===== src/rtl/tscap_pkg.sv =====
// Shared constants and timestamp layout for the timestamp capture block.
package tscap_pkg;

    localparam int TS_WIDTH   = 32;
    localparam int TS_EPOCH_W = 16;
    localparam int TS_W       = TS_EPOCH_W + TS_WIDTH;

    localparam int         DROP_W   = 8;
    localparam logic [7:0] DROP_MAX = 8'hFF;

    typedef struct packed {
        logic [TS_EPOCH_W-1:0] epoch;
        logic [TS_WIDTH-1:0]   count;
    } ts_t;

endpackage


===== src/rtl/tscap_fifo.sv =====
// Synchronous first-word-fall-through FIFO; head is always visible on dout when not empty.
module tscap_fifo #(
    parameter int DATA_W = 48,
    parameter int DEPTH  = 4
) (
    input  logic                     clk,
    input  logic                     rst_n,
    input  logic                     push,
    input  logic [DATA_W-1:0]        din,
    input  logic                     pop,
    output logic [DATA_W-1:0]        dout,
    output logic                     full,
    output logic                     empty,
    output logic [$clog2(DEPTH):0]   level
);
    localparam int AW = $clog2(DEPTH);
    localparam logic [AW:0] FULL_LVL = (AW+1)'(DEPTH);

    logic [DATA_W-1:0] mem_q [DEPTH];
    logic [AW-1:0]     wr_q, rd_q;
    logic [AW:0]       level_q;
    logic              do_push, do_pop;

    // Push while full is legal only when the head leaves in the same cycle.
    assign do_pop  = pop && (level_q != '0);
    assign do_push = push && ((level_q != FULL_LVL) || do_pop);

    always_ff @(posedge clk) begin
        if (do_push) mem_q[wr_q] <= din;
    end

    always_ff @(posedge clk) begin
        if (!rst_n) begin
            wr_q    <= '0;
            rd_q    <= '0;
            level_q <= '0;
        end else begin
            if (do_push) wr_q <= wr_q + AW'(1);
            if (do_pop)  rd_q <= rd_q + AW'(1);
            case ({do_push, do_pop})
                2'b10:   level_q <= level_q + (AW+1)'(1);
                2'b01:   level_q <= level_q - (AW+1)'(1);
                default: level_q <= level_q;
            endcase
        end
    end

    assign dout  = mem_q[rd_q];
    assign full  = (level_q == FULL_LVL);
    assign empty = (level_q == '0);
    assign level = level_q;

endmodule


===== src/rtl/timestamp_capture.sv =====
// Captures {epoch, count} on rising edges of event_in into a FWFT FIFO drained by valid/ready.
module timestamp_capture
    import tscap_pkg::*;
#(
    parameter int WIDTH   = 32,
    parameter int EPOCH_W = 16,
    parameter int DEPTH   = 4
) (
    input  logic                       clk,
    input  logic                       rst_n,
    input  logic [WIDTH-1:0]           count,
    input  logic                       overflow,
    input  logic                       event_in,
    input  logic                       cap_en,
    output logic                       ts_valid,
    input  logic                       ts_ready,
    output logic [EPOCH_W+WIDTH-1:0]   ts_data,
    output logic [$clog2(DEPTH):0]     fill_level,
    output logic [DROP_W-1:0]          drop_cnt,
    output logic [EPOCH_W-1:0]         epoch
);
    logic               event_q;
    logic [EPOCH_W-1:0] epoch_q, epoch_d;
    logic [DROP_W-1:0]  drop_q, drop_d;
    logic               cap, pop, accept, full, empty;

    assign cap    = event_in && !event_q && cap_en;
    assign pop    = ts_valid && ts_ready;
    assign accept = cap && (!full || pop);

    always_comb begin
        epoch_d = epoch_q;
        drop_d  = drop_q;
        if (overflow) epoch_d = epoch_q + EPOCH_W'(1);
        if (cap && !accept && drop_q != DROP_MAX) drop_d = drop_q + DROP_W'(1);
    end

    // event_q resets high so a level already asserted at reset release is not an edge.
    always_ff @(posedge clk) begin
        if (!rst_n) begin
            event_q <= 1'b1;
            epoch_q <= '0;
            drop_q  <= '0;
        end else begin
            event_q <= event_in;
            epoch_q <= epoch_d;
            drop_q  <= drop_d;
        end
    end

    tscap_fifo #(.DATA_W(EPOCH_W+WIDTH), .DEPTH(DEPTH)) u_fifo (
        .clk   (clk),
        .rst_n (rst_n),
        .push  (accept),
        .din   ({epoch_q, count}),
        .pop   (pop),
        .dout  (ts_data),
        .full  (full),
        .empty (empty),
        .level (fill_level)
    );

    assign ts_valid = !empty;
    assign drop_cnt = drop_q;
    assign epoch    = epoch_q;

endmodule


===== config.mk =====
export PLATFORM = ihp-sg13g2
export DESIGN_NAME = timestamp_capture
export DESIGN_NICKNAME = d
export VERILOG_FILES = /design/src/rtl/tscap_pkg.sv /design/src/rtl/tscap_fifo.sv /design/src/rtl/timestamp_capture.sv
export SDC_FILE = /design/constraint.sdc
export NUM_CORES = 1
export LEC_CHECK = 0
export BUFFER_PORTS_ARGS = -buffer_cell sg13g2_buf_2
export CORE_MARGIN = 20
export CORE_UTILIZATION = 35
export DETAILED_ROUTE_END_ITERATION = 8
export PLACE_DENSITY = 0.58
export SYNTH_ARGS = -nofsm -noshare
export SYNTH_HDL_FRONTEND = slang
export SYNTH_HIERARCHICAL = 1
export SYNTH_SLANG_ARGS = --single-unit

===== constraint.sdc =====
create_clock -name clk -period 2.5 [get_ports clk]
set_clock_uncertainty 0.15 [all_clocks]
set_input_delay 0.5 -clock clk [delete_from_list [all_inputs] [get_ports clk]]
set_output_delay 0.5 -clock clk [all_outputs]
set_load 0.02 [all_outputs]

* After elaboration in Yosys (flattened, before gate mapping)
Memories as Yosys holds them, arrays and structs flattened. A register that Yosys moved wholly into a read port is not among the register bits. Cells that the tools add are included.
Word-level totals: register bits 32, bits in writable memories 192, input port bits 38, logic and storage cells 40, memories kept 1
Memory list:
- u_fifo.mem_q | depth 4, width 48, read ports 1, clocked after memory_dff 1, write ports 1, RTL line tscap_fifo.sv:19 | logic [DATA_W-1:0] mem_q [DEPTH];
Cells by class: add/sub/neg operators 6, eq/ne operators 5, muxes and demuxes 5, reduce and logical (&&, ||, !) cells 17
Operators by type and width (number):
- 16-bit by 1-bit adder with 16-bit output (second input constant) | 1
- 8-bit by 1-bit adder with 8-bit output (second input constant) | 1
- 1-bit logical AND | 8
- 8-bit != test (second input constant) | 1
- 3-bit one-hot mux with 2 select lines | 1
- 2-bit by 1-bit adder with 2-bit output (second input constant) | 2
- 1-bit zero test | 4
- 2-bit two-way mux | 2
- 3-bit by 1-bit adder with 3-bit output (second input constant) | 1
- 3-bit == test (second input constant) | 1
- 3-bit zero test | 1
- 3-bit != test (second input constant) | 1
- 3-bit nonzero test | 1
- 3-bit by 1-bit subtractor with 3-bit output (second input constant) | 1
- 2-bit by 1-bit == test with 1-bit output (second input constant) | 1
- 2-bit == test (second input constant) | 1
- 1-bit logical OR | 2
- 1-bit two-way mux | 2
- 2-bit nonzero test | 1

* Depth between registers and ports, before layout
Gate-level depths: netlist of the first run.
word-level depth 8, gate-level depth with buffers 13, mapped depth without buffers 8

* Cells and area by module
Netlist of the first run, hierarchy kept.
By module, submodules not included:
- tscap_fifo | times used 1, cells an instance 528, area each 16302.3 um^2, seq. area each 9846.7 um^2
- timestamp_capture | times used 1, cells an instance 133, area each 2277.1 um^2, seq. area each 1224.7 um^2

* Least setup slack after synthesis of the first run
Ideal clock, no wire load.
kind input to register, from in ts_ready, to mem u_fifo.mem_q[1][42], setup time 0.123 ns, data arrival time 1.623 ns, data required time 2.227 ns, setup slack 0.604 ns, stages on the path 11, path buffers 4, cell sequence nor2b_1 inv_1 a21oi_1 buf_2 nand2_1 a21oi_1 and2_1 buf_2 buf_8 buf_8 mux2_1
On the way: cells in the longest elaborated chain, start to end 6, elaborated cells on any way between the ends 8, classes of those cells mux: 2; reduce/logical: 6
Ends and longest elaborated chain:
- start, declared | RTL line timestamp_capture.sv:16 | input logic ts_ready,
- 1-bit logical AND | RTL line timestamp_capture.sv:28 | assign pop = ts_valid && ts_ready;
- 1-bit logical OR | RTL line timestamp_capture.sv:29 | assign accept = cap && (!full || pop);
- 1-bit logical AND | RTL line timestamp_capture.sv:29
- via accept | RTL line timestamp_capture.sv:25 | logic cap, pop, accept, full, empty;
- 1-bit logical AND | RTL line tscap_fifo.sv:26 | assign do_push = push && ((level_q != FULL_LVL) || do_pop);
- 1-bit two-way mux | RTL line tscap_fifo.sv:29 | if (do_push) mem_q[wr_q] <= din;
- 1-bit two-way mux (implied by the code) | RTL line tscap_fifo.sv:29
- end, declared | RTL line tscap_fifo.sv:19
The timed path passes the listed nets, and every way through them passes these cells.

==> results of run 1 <==
[cell families after synthesis]
logic type	count (synthesis)	share of synthesized area (%)
AOI/OAI and AO/OA	19	0.967
xor gates and xnor gates	20	1.56
buffers and inverters	56	4.19
DFF	226	59.6
muxes	242	28.8
other	2	0.0781
and+or+nand+nor	96	4.82
[worst max-delay path: stages (launching register included)]
cell      delay [ns]
dfrbpq_1        0.36
buf_1           0.23
buf_2           0.22
mux4_1          0.28
buf_2           0.11
[stage by stage]
step | util [%] | cell area, um2 | cells
2_1_floorplan | - | 20200 | 885
3_3_place_gp | 40.5 | 21100 | 1026
3_5_place_dp | 40.5 | 21100 | 1026
4_1_cts | 43.8 | 22800 | 1068
5_1_grt | 43.8 | 22800 | 1068
6_report | 43.8 | 22800 | 1068
[flip-flops by register name (all words and copies together) (netlist names), named ones only]
register and flops:
drop_cnt 8, epoch 16, event_q 1, u_fifo/level 3, u_fifo/mem_q 192, u_fifo/rd_q 2, u_fifo/wr_q 2
[power groups by stage]
stage,Clock [mW],Sequential [mW],Combinational (mW)
floorplan,0,5.25,0.351
global placement,0,5.27,0.529
detailed placement,0,5.27,0.532
CTS,3.32,5.23,0.536
global route,3.44,5.24,0.577
finish,3.27,5.23,0.527
[synth_stat cells, types with 2 or more instances]
master    count
nand4_1       6
nor3_2        3
nor4_1        4
buf_4        11
tiehi         2
inv_1        12
mux2_1      194
buf_8         9
buf_16        4
and4_1        2
nor2_1       25
nand2b_1      4
xor2_1        5
buf_1        12
mux4_1       48
nand2_1      11
xnor2_1      15
o21ai_1       9
buf_2         8
nor2b_1       5
nor3_1        8
and2_1       12
dfrbpq_1    226
nor4_2        2
nand3_1       8
a21oi_1       8
nand3b_1      2
or2_1         2
[routing by layer]
metal / global-route usage (%) / share of wire, % / vias up / wire [um]
Metal1: - / - / 3227 / -
Metal5: 0 / 0 / - / 0
Metal3: 9.48 / 46 / 11 / 14400
Metal4: 0 / 0.21 / 0 / 67
Metal2: 13.6 / 54 / 2569 / 16800
[area by class of cell]
| type | instances | share of cell area [%] |
|---|---|---|
| tie | 226 | 7.19 |
| clock buffer | 42 | 7.49 |
| inverter | 12 | 0.286 |
| multi-input combinational | 377 | 29.4 |
| timing repair buffer | 185 | 7.12 |
| sequential | 226 | 48.5 |
[how the worst max path moves through the flow]
stage	from	endpoint	slack (ns)	cells past startpoint
after floorplan	ts_ready	u_fifo/mem_q[1][42]	0.60	11
after global routing	register	ts_data[15]	0.19	4
final	register	ts_data[15]	0.35	4
after CTS	register	ts_data[9]	0.27	4
after global placement	event_in	u_fifo/mem_q[3][11]	0.31	9
after detailed placement	event_in	u_fifo/mem_q[3][34]	0.32	9
==> impl_metrics.yaml, run 1 <==
floorplan:
  die_y_um: 270
  core-area_mm2: 0.0521
  die_area_mm2: 0.0731
  dieWidth_um: 270
  taps: 0
  io_pins: 114
  initial_core_util_pct: 35.6
  fp-row-count: 60
clock_tree:
  insertion_delay_ns: 0.29
  cts_setup_buffers: 0
  cts_hold_buf: 0
  cts_tree: "built"
  cts_max_level: 3
  cts-root-buf: "buf_8"
  clock-sinks: 226
  cts_buffers: 38
  path_clk_slew_ns: 0.03
  clock_path_buffers: 3
  cts_resized: 0
grt:
  grt_pass1_vias: 6588
  grt_pass1_wl_um: 47800
  grt_max_degree: 9
  grt_use_total_pct: 5.66
  grt-ovfl-total: 0
  antenna_found_initial: 0
status:
  status: "finished, final reports clean"
yosys:
  synth.distinct_cells: 32
  syn_area_mm2: 0.0186
  synth_area_leader_cell: "dfrbpq_1"
  yosys_warnings: 4
  synth-seq-cells: 226
  yosysSeqAreaShare_pct: 59.6
  synth_ff_type: "dfrbpq_1"
  synth_area_per_cell_um2: 28.1
  synth_top_area_share_pct: 59.6
  synth.area.top_cells: "dfrbpq_1 60%, mux2_1 19%, mux4_1 9.8%"
  postSynthCellCount: 661
worst_setup_path:
  critical_path_arrival_ns: 1.50
  r2r_end: "u_fifo/mem_q[2][5]"
  start_kind: "register"
  rr_worst_depth: 9
  crit_fanout: 8
  timing.rr.start: "u_fifo/level[2]"
  critPathCaptureType: "output port"
  critPathKind: "register to output port"
  cp_data_required_time_ns: 1.85
  r2r_slack_ns: 0.56
hold_path:
  min_to: "drop_cnt[7]"
  hold_class: "register to register"
  hp-start: "drop_cnt[7]"
  holdPathStages: 2
power:
  intPower_mw: 7.62
  power.total_mw: 9.03
  swShare_pct: 15.6
  p_per_area_mw_per_mm2: 395
  vdd_drop_max_v: 0.00513
  pwr-share-comb_pct: 5.8
  leakagePower_nw: 1970
  switchingPower_mw: 1.40
  clockPowerShare_pct: 36.3
  power_frac_seq_pct: 57.9
sta:
  final-max-slew-violation-count: 0
  setup-tns-final_ns: 0
  final_hold_viol_count: 0
  fmax_mhz: 466
  fin_hold_ws_ns: 0.149
  fin_ws_ns: 0.353
  drv_fanout: 0
  finalCritPeriodShare_pct: 85.9
  rsz0062_at_grt: "false"
  setup_viol_count_final: 0
  max-slew-margin-rel_pct: 87.5
  fin_crit_ns: 2.15
  tightest_slew_ns: 0.313
routing:
  drc: 0
  drt_first_pass_iters: 4
  routed_via_density: 5.44
  via_count: 5807
  drt-initial-drc-count: 152
  postRouteWirelength_um: 31300
  wl_per_cell_um: 29.3
  ant_nets: 0
placed_design:
  port_buffers: 113
  dp_slack_ns: 0.319
  globalplace.congestion: 0.506
  dp_hpwl_um: 23700
flow_run:
  drv_cap: 0
cells_and_area:
  regArea_mm2: 0.0111
  most-common-layout-cells: "226 x dfrbpq_1, 226 x tiehi, 194 x mux2_1"
  multi_input_area_mm2: 0.00672
  drive_gt1_share_pct: 17.2
  area_growth_pct: 22.9
  n_antenna_cell: 0
  fin_nets: 1104
  nFillCells: 3001
Power figures use the tool's default switching activity.
==> run 2, diff against run 1 <==
- CORE_UTILIZATION: 35 -> 31
- PLACE_DENSITY: 0.58 -> 0.49
- SLEW_MARGIN: unset -> 25
==> impl_metrics.yaml, run 2 (synthesis gave the netlist of run 1 again) <==
grt:
  grt_pass1_wl_um: 49300
  grt_max_degree: 9
  antenna_found_initial: 0
  grt_use_total_pct: 5.36
  grt-ovfl-total: 0
  grt_pass1_vias: 6729
flow_run:
  drv_cap: 0
floorplan:
  die_area_mm2: 0.0811
  fp-row-count: 64
  taps: 0
  core-area_mm2: 0.0591
  die_y_um: 285
  io_pins: 114
  dieWidth_um: 285
  initial_core_util_pct: 31.4
sta:
  fin_ws_ns: 0.338
  final-max-slew-violation-count: 0
  tightest_slew_ns: 0.337
  fin_crit_ns: 2.16
  drv_fanout: 0
  max-slew-margin-rel_pct: 86.6
  fmax_mhz: 463
  fin_hold_ws_ns: 0.164
  final_hold_viol_count: 0
  finalCritPeriodShare_pct: 86.5
  setup_viol_count_final: 0
  setup-tns-final_ns: 0
  rsz0062_at_grt: "false"
clock_tree:
  cts_tree: "built"
  cts_resized: 0
  clock-sinks: 226
  cts_setup_buffers: 0
  cts_buffers: 38
  path_clk_slew_ns: 0.03
  clock_path_buffers: 3
  cts_hold_buf: 0
  cts_max_level: 3
  insertion_delay_ns: 0.29
  cts-root-buf: "buf_8"
power:
  clockPowerShare_pct: 36.4
  switchingPower_mw: 1.42
  p_per_area_mw_per_mm2: 396
  swShare_pct: 15.7
  intPower_mw: 7.62
  vdd_drop_max_v: 0.00410
  leakagePower_nw: 2400
  power.total_mw: 9.04
  pwr-share-comb_pct: 5.8
  power_frac_seq_pct: 57.8
worst_setup_path:
  crit_fanout: 8
  slowest_stage: "dfrbpq_1"
  slowest_delay_ns: 0.38
  critPathCaptureType: "output port"
  timing.rr.start: "u_fifo/level[2]"
  critPathTopFamily: "buffers and inverters"
  path_cells: "buf_1 > mux4_1 > buf_2"
  critPathKind: "register to output port"
  cp.buffers_inverters: 2
  cp_data_required_time_ns: 1.85
  critical_path_arrival_ns: 1.51
  start_kind: "register"
routing:
  drt_first_pass_iters: 4
  via_count: 5823
  wl_per_cell_um: 30.8
  routed_via_density: 5.47
  ant_nets: 0
  drc: 0
  postRouteWirelength_um: 32800
  drt-initial-drc-count: 141
hold_path:
  hold_class: "register to register"
  hp-start: "u_fifo/mem_q[1][22]"
cells_and_area:
  area_growth_pct: 22.9
  utilization_pct: 38.6
  largest_reg_flops: 192
  nFillCells: 3543
  fin_nets: 1101
  most-common-layout-cells: "226 x dfrbpq_1, 226 x tiehi, 194 x mux2_1"
  regMostFlops: "u_fifo/mem_q"
  n_antenna_cell: 0
  drive_gt1_share_pct: 17.5
placed_design:
  globalplace.congestion: 0.504
  dp_slack_ns: 0.315
  dp_hpwl_um: 24300
  port_buffers: 113
status:
  status: "finished, final reports clean"
## run 2: cell count changes in the layout (fill, tap and decap cells not counted)
cell	previous run	this run
buf_8	11	13
buf_1	48	43
buf_4	1	0
buf_2	134	135
## run 2: path summary, 6_finish.rpt
| path | cells after the start | end | slack, ns |
|---|---|---|---|
| setup / recovery | 3 | ts_data[24] | 0.34 |
| hold / removal | 1 | u_fifo/mem_q[1][22] | 0.16 |
| setup reg to reg | 10 | u_fifo/mem_q[3][30] | 0.67 |
| hold reg to reg | 1 | u_fifo/mem_q[1][22] | 0.16 |
## run 2: area by class of cell
class	instances	area [um2]	area share [%]
inverter	12	65.3	0.286
sequential	226	11100	48.5
tie	226	1640	7.18
multi-input combinational	377	6720	29.4
timing repair buffer	182	1630	7.14
clock buffer	42	1710	7.49
## run 2: layer usage
layer   vias up  part of all wire (%)  wire (um)  GRT usage [%]
Metal4        0                  0.25         83              0
Metal3       13                    49      16000           9.56
Metal5        -                     0          0              0
Metal1     3224                     -          -              -
Metal2     2586                    51      16800           12.1
## run 2: stage by stage
stage,std cells,area (um2)
2_1_floorplan,885,20200
3_3_place_gp,1023,21100
3_5_place_dp,1023,21100
4_1_cts,1065,22800
5_1_grt,1065,22800
6_report,1065,22800
## run 2: power by group through the flow
stage | sequential, mW | combinational (mW) | clock [mW]
finish | 5.23 | 0.528 | 3.29
global route | 5.24 | 0.577 | 3.49
CTS | 5.23 | 0.538 | 3.36
detailed placement | 5.27 | 0.534 | 0
global placement | 5.27 | 0.533 | 0
floorplan | 5.25 | 0.351 | 0
==> run 3, diff against run 2 <==
- RECOVER_POWER: unset -> 100
- SLEW_MARGIN: 25 -> 20
==> impl_metrics.yaml, run 3 (synthesis gave the netlist of run 1 again) <==
status:
  status: "finished, final reports clean"
worst_setup_path:
  r2r_end: "u_fifo/mem_q[3][34]"
  crit_end: "ts_data[45]"
  crit_cells: 4
  rr_worst_depth: 10
  path_cells: "buf_1 > buf_2 > mux4_1 > buf_1"
  timing.rr.start: "u_fifo/level[2]"
  start_kind: "register"
  cp.buffers_inverters: 3
  critical_path_arrival_ns: 1.57
  critPathCaptureType: "output port"
  cp_data_required_time_ns: 1.85
  critPathTopFamily: "buffers and inverters"
  slowest_stage: "dfrbpq_1"
  r2r_slack_ns: 0.44
  critPathKind: "register to output port"
  crit_fanout: 8
  slowest_delay_ns: 0.38
  worst_path_most_repeated_cell: "buf_1"
power:
  power.total_mw: 9.02
  vdd_drop_max_v: 0.00489
  leakagePower_nw: 2410
  p_per_area_mw_per_mm2: 400
cells_and_area:
  regMostFlops: "u_fifo/mem_q"
  regArea_mm2: 0.0111
  largest_reg_flops: 192
  n_antenna_cell: 0
  utilization_pct: 38.2
  drive_gt1_share_pct: 8.26
  most-common-layout-cells: "226 x dfrbpq_1, 226 x tiehi, 194 x mux2_1"
  area_growth_pct: 21.4
  nFillCells: 3589
  fin_nets: 1101
  multi_input_area_mm2: 0.00667
sta:
  finalCritPeriodShare_pct: 89.0
  fin_ws_ns: 0.276
  fmax_mhz: 450
  max-slew-margin-rel_pct: 81.1
  setup_viol_count_final: 0
  final_hold_viol_count: 0
  fin_crit_ns: 2.22
  final-max-slew-violation-count: 0
  rsz0062_at_grt: "false"
  tightest_slew_ns: 0.474
  drv_fanout: 0
  setup-tns-final_ns: 0
clock_tree:
  cts_resized: 0
  cts_setup_buffers: 0
  insertion_delay_ns: 0.29
  cts_max_level: 3
  clock_path_buffers: 3
  path_clk_slew_ns: 0.03
  cts-root-buf: "buf_8"
  cts_hold_buf: 0
  cts_buffers: 38
  cts_tree: "built"
  clock-sinks: 226
grt:
  antenna_found_initial: 0
  grt_pass1_wl_um: 49300
  grt-ovfl-total: 0
  grt_use_total_pct: 5.36
  grt_pass1_vias: 6729
  grt_max_degree: 9
routing:
  routed_via_density: 5.48
  postRouteWirelength_um: 32700
  route.metal3.wl_um: 15800
  routed.top_layer: "Metal4"
  dr_wl_metal4_um: 74
  drt_first_pass_iters: 4
  via_count: 5831
  wl_metal2_um: 16800
  drt-initial-drc-count: 134
  drc: 0
  ant_nets: 0
  wl_per_cell_um: 30.7
floorplan:
  initial_core_util_pct: 31.4
  dieWidth_um: 285
  core-area_mm2: 0.0591
  fp-row-count: 64
  die_area_mm2: 0.0811
  taps: 0
  die_y_um: 285
  io_pins: 114
placed_design:
  dp_slack_ns: 0.315
  port_buffers: 113
  globalplace.congestion: 0.504
  dp_hpwl_um: 24300
flow_run:
  drv_cap: 0
hold_path:
  hold_class: "register to register"
[run 3: cell types whose count changed in the layout (fill, tap and decap cells not counted)]
| cell | delta |
|---|---|
| nor4_2 | -2 |
| nor4_1 | +2 |
| buf_2 | -89 |
| nor3_2 | -3 |
| buf_8 | -4 |
| buf_1 | +93 |
| nor3_1 | +3 |
[run 3: worst min-delay path by stage]
| stage | startpoint | end | cells past startpoint | slack, ns |
|---|---|---|---|---|
| after global routing | u_fifo/mem_q[2][12] | u_fifo/mem_q[2][12] | 1 | 0.17 |
| after floorplan | u_fifo/mem_q[1][27] | u_fifo/mem_q[1][27] | 1 | 0.15 |
| after CTS | u_fifo/mem_q[1][33] | u_fifo/mem_q[1][33] | 1 | 0.17 |
| after global placement | u_fifo/mem_q[0][34] | u_fifo/mem_q[0][34] | 1 | 0.16 |
| after detailed placement | u_fifo/mem_q[1][26] | u_fifo/mem_q[1][26] | 1 | 0.16 |
| final | drop_cnt[7] | drop_cnt[7] | 2 | 0.16 |
[run 3: cell type report]
cell class	instances	share of cell area [%]
Clock buffer	42	7.58
Sequential cell	226	49.1
Multi-Input combinational cell	377	29.6
Tie cell	226	7.27
Inverter	12	0.290
Timing Repair Buffer	182	6.22
[run 3: per-stage QoR]
step	hold WS [ns]	cell area, um2	std cells
floorplan	0.149	20200	885
global placement	0.158	21100	1023
detailed placement	0.159	21100	1023
CTS	0.168	22800	1065
global route	0.173	22600	1065
finish	0.164	22600	1065
[run 3: tightest hold or removal path: cells and delay by family, from the launching register on]
family / cells / cell delay, ns
flops: 1 / 0.19
compound gates: 1 / 0.05
simple gates: 1 / 0.03
[run 3: routing by layer]
metal / vias up / track usage (%)
Metal2: 2592 / 12.1
Metal3: 11 / 9.56
Metal1: 3228 / -
Metal4: 0 / 0
Metal5: - / 0
[run 3: where the power goes]
group / switching, mW / internal, mW
Combinational: 0.246 / 0.258
Clock: 1.11 / 2.18
Sequential: 0.0648 / 5.16
